<file path="src/rtl/avl_pkg.sv">
// avl_pkg: shared state type and Avalon widths for the request arbiter
package avl_pkg;
  localparam int AVL_AW = 32;
  localparam int AVL_DW = 32;
  localparam int AVL_BEW = 4;
  typedef enum logic [1:0] {IDLE = 2'b00, BUSY = 2'b01, DONE = 2'b10} arb_state_t;
endpackage

</file>
<file path="src/rtl/rr_pick.sv">
// rr_pick: combinational round-robin / fixed-priority winner select
module rr_pick #(
  parameter int N = 2,
  parameter bit FIXED_PRIO = 1'b0,
  localparam int IW = (N > 1) ? $clog2(N) : 1
) (
  input  logic [N-1:0]  valid,
  input  logic [IW-1:0] last_grant,
  output logic [IW-1:0] winner,
  output logic          any_valid
);
  logic [IW-1:0] idx;
  // Fixed priority is round-robin that always restarts after index N-1.
  // Scanning from the far end lets the nearest valid index overwrite the rest.
  always_comb begin
    winner = '0;
    idx = '0;
    for (int k = N; k >= 1; k--) begin
      idx = IW'(((FIXED_PRIO ? N - 1 : int'(last_grant)) + k) % N);
      if (valid[idx]) winner = idx;
    end
  end
  assign any_valid = |valid;
endmodule

</file>
<file path="src/rtl/avl_req_arbiter.sv">
// avl_req_arbiter: shares one non-pipelined Avalon-MM master between N_REQ requesters,
// with a waitrequest watchdog that aborts hung transfers.
module avl_req_arbiter
  import avl_pkg::*;
#(
  parameter int          N_REQ      = 2,
  parameter int          FIXED_PRIO = 0,
  parameter int          TIMEOUT    = 1024,
  parameter logic [31:0] ERR_DATA   = 32'hDEADBEEF
) (
  input  logic                       clk,
  input  logic                       rst_n,
  input  logic [N_REQ-1:0]           req_read,
  input  logic [N_REQ-1:0]           req_write,
  input  logic [N_REQ*AVL_AW-1:0]    req_address,
  input  logic [N_REQ*AVL_DW-1:0]    req_writedata,
  input  logic [N_REQ*AVL_BEW-1:0]   req_byteenable,
  output logic [AVL_DW-1:0]          req_readdata,
  output logic [N_REQ-1:0]           req_done,
  output logic [N_REQ-1:0]           req_err,
  output logic [AVL_AW-1:0]          avl_address,
  output logic [AVL_BEW-1:0]         avl_byteenable,
  output logic [AVL_DW-1:0]          avl_writedata,
  output logic                       avl_read,
  output logic                       avl_write,
  input  logic [AVL_DW-1:0]          avl_readdata,
  input  logic                       avl_waitrequest
);
  localparam int IW = (N_REQ > 1) ? $clog2(N_REQ) : 1;
  localparam int CW = $clog2(TIMEOUT);
  arb_state_t state, state_nxt;
  logic [IW-1:0] grant, last_grant, winner;
  logic [CW-1:0] cnt;
  logic any_valid, fin;
  rr_pick #(.N(N_REQ), .FIXED_PRIO(FIXED_PRIO != 0)) u_pick (
    .valid(req_read ^ req_write),
    .last_grant(last_grant),
    .winner(winner),
    .any_valid(any_valid)
  );
  // A zero waitrequest wins over the watchdog when both land on the same cycle.
  assign fin = !avl_waitrequest || cnt == CW'(TIMEOUT - 1);
  always_comb
    state_nxt = (state == IDLE) ? (any_valid ? BUSY : IDLE) :
                (state == BUSY) ? (fin ? DONE : BUSY) : IDLE;
  always_ff @(posedge clk or negedge rst_n) begin
    if (!rst_n) begin
      state <= IDLE;
      avl_read <= 1'b0;
      avl_write <= 1'b0;
      avl_address <= '0;
      avl_writedata <= '0;
      avl_byteenable <= '1;
      req_readdata <= '0;
      req_done <= '0;
      req_err <= '0;
      grant <= '0;
      last_grant <= IW'(N_REQ - 1);
      cnt <= '0;
    end else begin
      state <= state_nxt;
      req_done <= '0;
      req_err <= '0;
      if (state == IDLE && any_valid) begin
        avl_address <= req_address[AVL_AW*int'(winner) +: AVL_AW];
        avl_writedata <= req_writedata[AVL_DW*int'(winner) +: AVL_DW];
        avl_byteenable <= req_byteenable[AVL_BEW*int'(winner) +: AVL_BEW];
        avl_read <= req_read[winner];
        avl_write <= req_write[winner];
        grant <= winner;
        last_grant <= winner;
        cnt <= '0;
      end
      if (state == BUSY) begin
        cnt <= cnt + CW'(1);
        if (fin) begin
          avl_read <= 1'b0;
          avl_write <= 1'b0;
          req_done[grant] <= 1'b1;
          req_err[grant] <= avl_waitrequest;
          if (avl_waitrequest) req_readdata <= ERR_DATA;
          else if (avl_read) req_readdata <= avl_readdata;
        end
      end
    end
  end
endmodule

</file>
<file path="config.mk">
export PLATFORM = asap7
export DESIGN_NAME = avl_req_arbiter
export DESIGN_NICKNAME = d
export VERILOG_FILES = /design/src/rtl/avl_pkg.sv /design/src/rtl/rr_pick.sv /design/src/rtl/avl_req_arbiter.sv
export SDC_FILE = /design/constraint.sdc
export NUM_CORES = 1
export LEC_CHECK = 0
export BUFFER_PORTS_ARGS = -buffer_cell BUFx2_ASAP7_75t_R
export CORE_ASPECT_RATIO = 0.9
export CORE_MARGIN = 0.5
export CORE_UTILIZATION = 54
export CORNER = WC
export DETAILED_ROUTE_END_ITERATION = 8
export PLACE_DENSITY = 0.95
export SKIP_CTS_REPAIR_TIMING = 1
export SLEW_MARGIN = 0
export SYNTH_ARGS = -nofsm -noshare
export SYNTH_HDL_FRONTEND = slang
export SYNTH_SLANG_ARGS = --single-unit
</file>
<file path="constraint.sdc">
# times in ps, capacitances in fF
create_clock -name clk -period 1244 [get_ports clk]
set_input_delay 62.2 -clock clk [delete_from_list [all_inputs] [get_ports clk]]
set_output_delay 62.2 -clock clk [all_outputs]
set_load 1 [all_outputs]
</file>
Word-level counts from Yosys, hierarchy flattened
Index checks and enable logic that the tools add are counted.

Register bits after elaboration: 120. Input bits: 175. Output and inout bits: 106. Logic and storage cells: 66.

$add $sub $neg: 3. Magnitude comparators: 5. Eq/ne operators: 2. Shift operators: 3. Muxes and demuxes: 30. Bitwise gates (word level): 2. Reductions and logical operators: 9.

Operator list (number): variable part select 64 x 7 -> 32 bit (2); 2-to-1 mux 32 bit (2); 2-to-1 mux 10 bit (2); 2-to-1 mux 1 bit (18); 2-to-1 mux 2 bit (7); adder 10 x 1 -> 10 bit (second input constant) (1); equality test 10 bit (second input constant) (1); less-than comparator 1 x 2 -> 1 bit (second input constant) (4); variable part select 8 x 4 -> 4 bit (1); nonzero test 2 bit (2); AND reduction 3 bit (1); adder 1 bit (second input constant) (2); bitwise AND 2 bit (1); equality test 2 x 1 -> 1 bit (second input constant) (1); logical AND 1 bit (2); logical NOT 2 bit (1); OR reduction 2 bit (1); XOR 2 bit (1); demux 1 bit (select 1 bit) (1); >= comparator 1 bit (second input constant) (1); logical NOT 1 bit (1); logical OR 1 bit (1).

Logic depth before layout (Yosys ltp)
Gate-level depths: netlist (run 1).

Depth after elaboration: 10. Gate-level depth with buffers: 7. Gate-level depth less buffers: 5.

Cells and area by module
From an unflattened synthesis (run 1), not the netlist that was laid out.

Cell total of the unflattened synthesis: 691. Area total of the unflattened synthesis: 92.962 sq um.

Modules (own cells, without submodules): avl_req_arbiter (instances 1, cells each 688, area an instance 92.700 sq um, sequential area each 45.490 sq um); rr_pick (instances 1, cells each 3, area an instance 0.262 sq um, sequential area each 0.000 sq um).

Worst setup path after synthesis (run 1)
No wires, ideal clock.

Path type: reg-to-reg. From: reg cnt[5]. To: reg req_readdata[10]. Library setup time: 39.9 ps. Data arrival time: 407.8 ps. Data required time: 1204.1 ps. Path slack: 796.3 ps. Cell stages (with the launch flop): 7. Path buffers: 2. Period minus slack after synthesis: 447.7 ps. Cells stage by stage: DFFASRHQNx1 > OR5x1 > OR5x1 > AO21x2 > BUFx12f > BUFx12f > AOI22x1.

Longest elaborated chain between the ends: 3.

Ends and longest elaborated chain: start: declaration (line avl_req_arbiter.sv:33) `logic [CW-1:0] cnt;`; start signal: assignment (line avl_req_arbiter.sv:75) `cnt <= cnt + CW'(1);`; equality test 10 bit (line avl_req_arbiter.sv:42) `assign fin = !avl_waitrequest || cnt == CW'(TIMEOUT - 1);`; logical OR 1 bit (line avl_req_arbiter.sv:42); AND reduction 3 bit (no line); end signal: assignment (line avl_req_arbiter.sv:82) `else if (avl_read) req_readdata <= avl_readdata;`; end: declaration (line avl_req_arbiter.sv:18) `output logic [AVL_DW-1:0] req_readdata,`.

No other way between the ends. A chain may end at the register's enable or synchronous reset.

Final worst setup path (run 1)
From: reg state[1]. To: reg last_grant.

Longest elaborated chain between the ends: 2.

Ends and longest elaborated chain: start: declaration (line avl_req_arbiter.sv:31) `arb_state_t state, state_nxt;`; start signal: assignment (line avl_req_arbiter.sv:61) `state <= state_nxt;`; logical NOT 2 bit (line avl_req_arbiter.sv:64) `if (state == IDLE && any_valid) begin`; logical AND 1 bit (line avl_req_arbiter.sv:64); end signal: assignment (line avl_req_arbiter.sv:58) `last_grant <= IW'(N_REQ - 1);`; end signal: assignment (line avl_req_arbiter.sv:71) `last_grant <= winner;`; end: declaration (line avl_req_arbiter.sv:32) `logic [IW-1:0] grant, last_grant, winner;`.

No other way between the ends.

==> results.json, run 1 <==
{
  "status": "finished, violations left",
  "violations": "hold timing",
  "clk-insertion-delay-late_ps": 122,
  "setup_viol": 0,
  "antennaDiodeCount": 0,
  "drt-wirelength-per-cell_um": 2.007,
  "timing.critical_path.to_type": "flip-flop",
  "wl_m3_mm": 1.210,
  "rsz0062_at_grt": "no",
  "crit_path_max_fanout": 52,
  "synth.yosys.seq_area_share_pct": 50.59,
  "crit_family": "compound AO/OA/AOI/OAI gates",
  "vias": 7937,
  "max_freq_ghz": 1.771,
  "hpwlAfterDp_mm": 1.564,
  "cts_tree": "built",
  "fin_skew_ps": 8.762,
  "max_slew_margin_pct": 12.35,
  "global_route.overflow_total": 0,
  "power_frac_comb_pct": 46.0,
  "synth.area.top_cells": "DFFASRHQNx1_ASAP7_75t_R (51%), OA22x2_ASAP7_75t_R (11%), AO21x1_ASAP7_75t_R (8.3%)",
  "floorplan.io_pins": 281,
  "floorplan.die_area_um2": 193.3,
  "fp.coreArea_um2": 164.7,
  "mostFrequentLayoutCell": "BUFx2_ASAP7_75t_R",
  "setup_tns_ps": 0,
  "num-fill-cells": 659,
  "drive_gt1_share_pct": 52.53,
  "first_global_vias": 7049,
  "seq_power_share_pct": 34.6,
  "min_period_ps": 564.7,
  "crit_path_cell_trace": "NAND2x1 -> AOI21x1 -> BUFx3 -> NAND2x1 -> OAI21x1",
  "most_frequent_cells_in_the_layout": "BUFx2_ASAP7_75t_R (385), INVx1_ASAP7_75t_R (139), DFFASRHQNx1_ASAP7_75t_R (120), TIEHIx1_ASAP7_75t_R (120), AO21x1_ASAP7_75t_R (84)",
  "drt_iter0_drc": 170,
  "p_int_uw": 336.2,
  "post_synth_num_cell_types": 33,
  "syn-instance-count": 620,
  "drt-total-wl_mm": 2.404,
  "static_leakage_nw": 1207,
  "synth.avg_cell_area_um2": 0.1450,
  "drt-m2-wl_um": 680,
  "grt_first_pass_wirelength_mm": 3.360,
  "synth_top_area_share_pct": 50.59,
  "die_h_um": 13.24,
  "timing.setup.critical_path_class": "flip-flop to flip-flop",
  "crit_path_top_delay_cell": "BUFx3_ASAP7_75t_R",
  "synth_area_um2": 89.92,
  "cts_max_path_buffers": 2,
  "fin_crit_sh_pct": 45.39,
  "critical_path.most_common_cell": "NAND2x1_ASAP7_75t_R",
  "max-cap-violations": 0,
  "clkPwrFrac_pct": 19.3,
  "antenna_violating_nets_post_route": 0,
  "synthDominantAreaCellType": "DFFASRHQNx1_ASAP7_75t_R",
  "critPathArrivalTime_ps": 645,
  "cts_root_buffer": "BUFx4_ASAP7_75t_R",
  "clock_sinks": 120,
  "net_sw_share_pct": 32.73,
  "cts_buffers": 17,
  "fin_util_pct": 77.04,
  "fp.dieW_um": 14.60,
  "placement.io_buffers": 280,
  "total_routing_usage_reported_by_global_routing_pct": 13.52,
  "syn_to_final_growth_pct": 41.11,
  "routability_congestion": 0.5772,
  "power_density_of_the_placed_cells_nw_per_um2": 3954,
  "router_iterations_before_antenna_repair": 4,
  "worst_pin_slew_ps": 280.5,
  "finalHoldViolations": 4,
  "grt_max_degree": 77,
  "route.detailed.vias_per_inst": 6.625,
  "final_nets": 1272,
  "critPathRequiredTime_ps": 1324,
  "synth.yosys.warnings": 1,
  "core.rowCount": 45,
  "hold_slack_ps": -5.245,
  "crit_path_start_kind": "flip-flop",
  "remaining_drc_errors": 0,
  "number_of_max_slew_violations_in_the_final_report": 0,
  "timing.critical_path.slowest_cell_delay_ps": 140,
  "clk_transition_reported_paths_ps": 21,
  "synth-seq-cells": 120,
  "clock_tree.htree_level_count": 4,
  "netSwitchingPower_uw": 164.2,
  "worstPathBufferInverterCount": 1,
  "vdd_drop_max_mv": 1.217,
  "timing.hold.worst.class": "primary input to async pin",
  "route.m4.wl_um": 409,
  "starting_density_pct": 54.60
}
-- worst paths after layout --
| path | from | endpoint | slack (ps) | cells past startpoint |
|---|---|---|---|---|
| max | state[1]$_DFF_PN0_ | last_grant$_DFFE_PN1P_ | 679 | 5 |
| min | rst_n | req_readdata[10]$_DFFE_PN0P_ | -5 | 2 |
| max reg2reg | state[1]$_DFF_PN0_ | last_grant$_DFFE_PN1P_ | 679 | 5 |
| min reg2reg | req_readdata[15]$_DFFE_PN0P_ | req_readdata[15]$_DFFE_PN0P_ | 86 | 1 |
| max in group asynchronous | rst_n | last_grant$_DFFE_PN1P_ | 991 | 3 |
| min in group clk | req_address[13] | avl_address[13]$_DFFE_PN0P_ | 5 | 3 |
-- power by group through the flow --
stage	clock, mW	combinational (mW)	sequential [mW]
detailed placement	0	0.222	0.175
global route	0.100	0.241	0.176
CTS	0.0967	0.223	0.173
floorplan	0	0.162	0.173
global placement	0	0.219	0.174
finish	0.0970	0.231	0.174
-- Yosys cell counts --
master                   count
AND3x1_ASAP7_75t_R           7
AND2x2_ASAP7_75t_R          72
INVx1_ASAP7_75t_R          139
OAI21x1_ASAP7_75t_R          8
OR4x1_ASAP7_75t_R            3
AO32x1_ASAP7_75t_R           8
AOI21x1_ASAP7_75t_R          1
BUFx3_ASAP7_75t_R            6
NOR2x2_ASAP7_75t_R           1
BUFx6f_ASAP7_75t_R           1
OA211x2_ASAP7_75t_R          3
DFFASRHQNx1_ASAP7_75t_R    120
AOI22x1_ASAP7_75t_R         22
OR3x4_ASAP7_75t_R            1
NOR2x1_ASAP7_75t_R           2
AND4x1_ASAP7_75t_R           2
XNOR2x2_ASAP7_75t_R          2
INVx3_ASAP7_75t_R            1
BUFx2_ASAP7_75t_R           37
AO31x2_ASAP7_75t_R           1
NAND2x1_ASAP7_75t_R          2
TIEHIx1_ASAP7_75t_R          1
XOR2x2_ASAP7_75t_R           1
BUFx12f_ASAP7_75t_R          3
OR2x2_ASAP7_75t_R            5
OA21x2_ASAP7_75t_R           7
OR3x1_ASAP7_75t_R            4
OR5x1_ASAP7_75t_R            3
NAND2x2_ASAP7_75t_R          1
OA22x2_ASAP7_75t_R          69
AO21x1_ASAP7_75t_R          85
AOI211x1_ASAP7_75t_R         1
AO21x2_ASAP7_75t_R           1
-- layer usage --
metal	part of all wire, %	global-route usage [%]	vias up
M1	-	-	2864
M2	28	29.71	4049
M3	50	26.16	859
M4	17	6.521	165
M5	4.3	4.584	0
M6	0	0	0
M7	0	0	-
-- final cells by class --
class / count / area, um2 / share of cell area, %
Clock buffer: 25 / 4.651 / 3.666
Clock inverter: 5 / 0.4082 / 0.3218
Inverter: 140 / 6.153 / 4.849
Multi-Input combinational cell: 312 / 34.09 / 26.87
Sequential cell: 120 / 45.49 / 35.85
Tap cell: 90 / 2.624 / 2.068
Tie cell: 120 / 5.249 / 4.137
Timing Repair Buffer: 386 / 28.21 / 22.24
-- metrics by stage --
stage / total power, mW / cells / worst slack, ps / instance area [um2]
after floorplan: 0.3347 / 739 / 796.3 / 95.12
after global placement: 0.3926 / 1069 / 697.4 / 114.6
after detailed placement: 0.3969 / 1069 / 691.8 / 114.6
after CTS: 0.4927 / 1099 / 688.8 / 119.7
after global routing: 0.5176 / 1198 / 653.2 / 126.9
final: 0.5016 / 1198 / 679.3 / 126.9
-- sequential cells by signal (all words and copies together), names as in the netlist --
name,cells
avl_address,32
avl_byteenable,4
avl_read,1
avl_write,1
avl_writedata,32
cnt,10
grant,1
last_grant,1
req_done,2
req_err,2
req_readdata,32
state,2
-- cell families (layout without fill, tap and decap cells) --
group | Yosys count | after routing | share of synthesized area, %
AO/OA/AOI/OAI | 206 | 206 | 26.98
buffers and inverters | 187 | 556 | 11.46
flip-flops | 120 | 120 | 50.59
AND/OR/NAND/NOR | 103 | 103 | 10.38
XOR/XNOR | 3 | 3 | 0.5351
other | 1 | 120 | 0.04865
Power figures use the tool's default switching activity.
==> run 2: changes to the inputs <==
Settings changed: ABC_AREA set to 1, CORE_UTILIZATION 54 to 51, PLACE_DENSITY 0.95 to 0.91.
Clock period 1244 ps to 520 ps, I/O delays scaled along.
==> results.json, run 2 <==
{
  "remaining_drc_errors": 0,
  "number_of_max_slew_violations_in_the_final_report": 0,
  "antenna_violating_nets_post_route": 0,
  "placement.io_buffers": 280,
  "violations": "hold timing",
  "total_routing_usage_reported_by_global_routing_pct": 12.03,
  "starting_density_pct": 52.03,
  "drt-wirelength-per-cell_um": 1.901,
  "die_h_um": 13.86,
  "syn-instance-count": 648,
  "synth.area.top_cells": "DFFASRHQNx1_ASAP7_75t_R (49%), OAI22x1_ASAP7_75t_R (11%), OAI21x1_ASAP7_75t_R (9.8%)",
  "static_leakage_nw": 1395,
  "synth_async_sr_flop_share_pct": 100.0,
  "ys_dominant_reg_cell": "DFFASRHQNx1_ASAP7_75t_R",
  "wl_m3_mm": 1.400,
  "max-cap-violations": 0,
  "setup_viol": 0,
  "route.m4.wl_um": 326,
  "grt_first_pass_wirelength_mm": 3.316,
  "most_frequent_cells_in_the_layout": "BUFx2_ASAP7_75t_R (527), INVx1_ASAP7_75t_R (149), DFFASRHQNx1_ASAP7_75t_R (120), TIEHIx1_ASAP7_75t_R (120), OAI21x1_ASAP7_75t_R (79)",
  "fp.coreArea_um2": 180.2,
  "r2r-end": "avl_address[4]$_DFFE_PN0P_",
  "fin_util_pct": 79.23,
  "critPathArrivalTime_ps": 578,
  "clk-insertion-delay-late_ps": 123,
  "clock_tree.htree_level_count": 4,
  "grt_max_degree": 64,
  "hpwlAfterDp_mm": 1.545,
  "layout_setup_ws_ps": 30.07,
  "first_global_vias": 7271,
  "crit_path_cell_trace": "INVx1 -> NAND2x1 -> NAND2x1 -> BUFx5 -> NOR2x1 -> BUFx2 -> OAI22x1 -> BUFx2",
  "crit_path_start_kind": "flip-flop",
  "max_slew_margin_pct": 34.37,
  "final-instance-count-excl-fill": 1387,
  "drive_gt1_share_pct": 45.63,
  "max_freq_ghz": 2.041,
  "synth_area_um2": 93.78,
  "registers_with_the_highest_flip_flop_counts": "avl_address x32, avl_writedata x32, req_readdata x32",
  "hold_slack_ps": -79.99,
  "drt_iter0_drc": 187,
  "cts_root_buffer": "BUFx4_ASAP7_75t_R",
  "vias": 8792,
  "cts_tree": "built",
  "synth.yosys.seq_area_share_pct": 48.51,
  "fin_crit_sh_pct": 94.22,
  "timing.hold.worst.class": "primary input to async pin",
  "cp_num_cells": 8,
  "rr_worst_depth": 8,
  "fin_skew_ps": 7.619,
  "crit_path_top_delay_cell": "BUFx5_ASAP7_75t_R",
  "synth.yosys.warnings": 1,
  "cts_buffers": 17,
  "status": "finished, violations left",
  "timing.critical_path.slowest_cell_delay_ps": 99,
  "mostFrequentLayoutCell": "BUFx2_ASAP7_75t_R",
  "timing.setup.critical_path_class": "flip-flop to flip-flop",
  "fp.dieW_um": 15.29,
  "clk_transition_reported_paths_ps": 23,
  "floorplan.die_area_um2": 212.0,
  "syn_to_final_growth_pct": 52.25,
  "power_density_of_the_placed_cells_nw_per_um2": 8975,
  "crit_path_max_fanout": 46,
  "synthMostInstantiatedCell": "INVx1_ASAP7_75t_R",
  "cts_max_path_buffers": 2,
  "drt-m2-wl_um": 749,
  "worst_flop_to_flop_path_startpoint": "last_grant$_DFFE_PN1P_",
  "min_period_ps": 489.9,
  "antennaDiodeCount": 0,
  "finalHoldViolations": 222,
  "synthDominantAreaCellType": "DFFASRHQNx1_ASAP7_75t_R",
  "crit_path_end": "avl_address[4]$_DFFE_PN0P_",
  "synth.avg_cell_area_um2": 0.1447,
  "global_route.overflow_total": 0,
  "final_nets": 1455,
  "post_synth_num_cell_types": 27,
  "drt-total-wl_mm": 2.637,
  "crit_family": "buffers and inverters",
  "rrSetupSlack_ps": 30,
  "worstPathBufferInverterCount": 4,
  "router_iterations_before_antenna_repair": 4,
  "rsz0062_at_grt": "no",
  "worst_pin_slew_ps": 210.0,
  "routability_congestion": 0.5879,
  "startpoint": "last_grant$_DFFE_PN1P_",
  "synth_top_cells_by_count": "INVx1_ASAP7_75t_R (150), DFFASRHQNx1_ASAP7_75t_R (120), OAI21x1_ASAP7_75t_R (79)",
  "synth-seq-cells": 120,
  "core.rowCount": 47,
  "floorplan.io_pins": 281,
  "critPathRequiredTime_ps": 608,
  "setup_tns_ps": 0,
  "synth_top_area_share_pct": 48.51,
  "timing.critical_path.to_type": "flip-flop",
  "vdd_drop_max_mv": 2.998,
  "postPlaceCellArea_um2": 120.7,
  "clock_sinks": 120,
  "finish.instance_area_um2": 142.8,
  "route.detailed.vias_per_inst": 6.339,
  "dpl.cell_count": 1121,
  "place_worst_setup_slack_ps": 73.62
}
-- run 2: cell count changes after synthesis, moves of 6 or more --
cell                 change
OAI21x1_ASAP7_75t_R     +71
AOI22x1_ASAP7_75t_R     -22
OA22x2_ASAP7_75t_R      -69
AND2x2_ASAP7_75t_R      -67
OAI22x1_ASAP7_75t_R     +71
AO21x1_ASAP7_75t_R      -76
NAND2x1_ASAP7_75t_R      +6
AO32x1_ASAP7_75t_R       -8
AND4x1_ASAP7_75t_R      +22
NOR2x1_ASAP7_75t_R      +75
INVx1_ASAP7_75t_R       +11
AOI21x1_ASAP7_75t_R     +29
-- run 2: area by class of cell --
| cell class | count | area (um2) |
|---|---|---|
| Timing Repair Buffer | 536 | 39.57 |
| Clock inverter | 9 | 0.7873 |
| Clock buffer | 23 | 4.170 |
| Multi-Input combinational cell | 334 | 38.07 |
| Sequential cell | 120 | 45.49 |
| Fill cell | 725 | 37.44 |
| Tap cell | 94 | 2.741 |
| Tie cell | 120 | 5.249 |
| Inverter | 151 | 6.707 |
-- run 2: worst min path at each step --
stage / startpoint / endpoint / cells past startpoint
5_1_grt: rst_n / avl_byteenable[2]$_DFFE_PN1P_ / 2
6_report: rst_n / avl_byteenable[2]$_DFFE_PN1P_ / 2
3_5_place_dp: req_writedata[40] / avl_writedata[8]$_DFFE_PN0P_ / 3
2_1_floorplan: rst_n / avl_byteenable[0]$_DFFE_PN1P_ / 0
4_1_cts: req_writedata[42] / avl_writedata[10]$_DFFE_PN0P_ / 3
3_3_place_gp: req_writedata[35] / avl_writedata[3]$_DFFE_PN0P_ / 3
-- run 2: layer usage --
| layer | vias up | GRT usage [%] | part of all wire (%) |
|---|---|---|---|
| M1 | 3242 | - | - |
| M2 | 4549 | 27.03 | 28 |
| M3 | 802 | 22.43 | 53 |
| M4 | 197 | 5.247 | 12 |
| M5 | 2 | 5.155 | 6.1 |
| M6 | 0 | 0 | 0 |
| M7 | - | 0 | 0 |
-- run 2: per-stage QoR --
stage	hold WS, ps	total power [mW]
after floorplan	-16.84	0.7782
after global placement	63.49	0.9277
after detailed placement	64.08	0.9370
after CTS	-68.63	1.162
after global routing	-86.83	1.323
final	-79.99	1.282
-- run 2: cells by family after synthesis --
family	synth area share (%)
buffers and inverters	10.85
AOI/OAI and AO/OA	25.84
and+or+nand+nor	13.90
DFF	48.51
xor gates and xnor gates	0.8551
other	0.04664
-- run 2: power by group --
group / internal, mW / switching [mW]
combinational: 0.299 / 0.324
clock: 0.135 / 0.0925
sequential: 0.350 / 0.0800
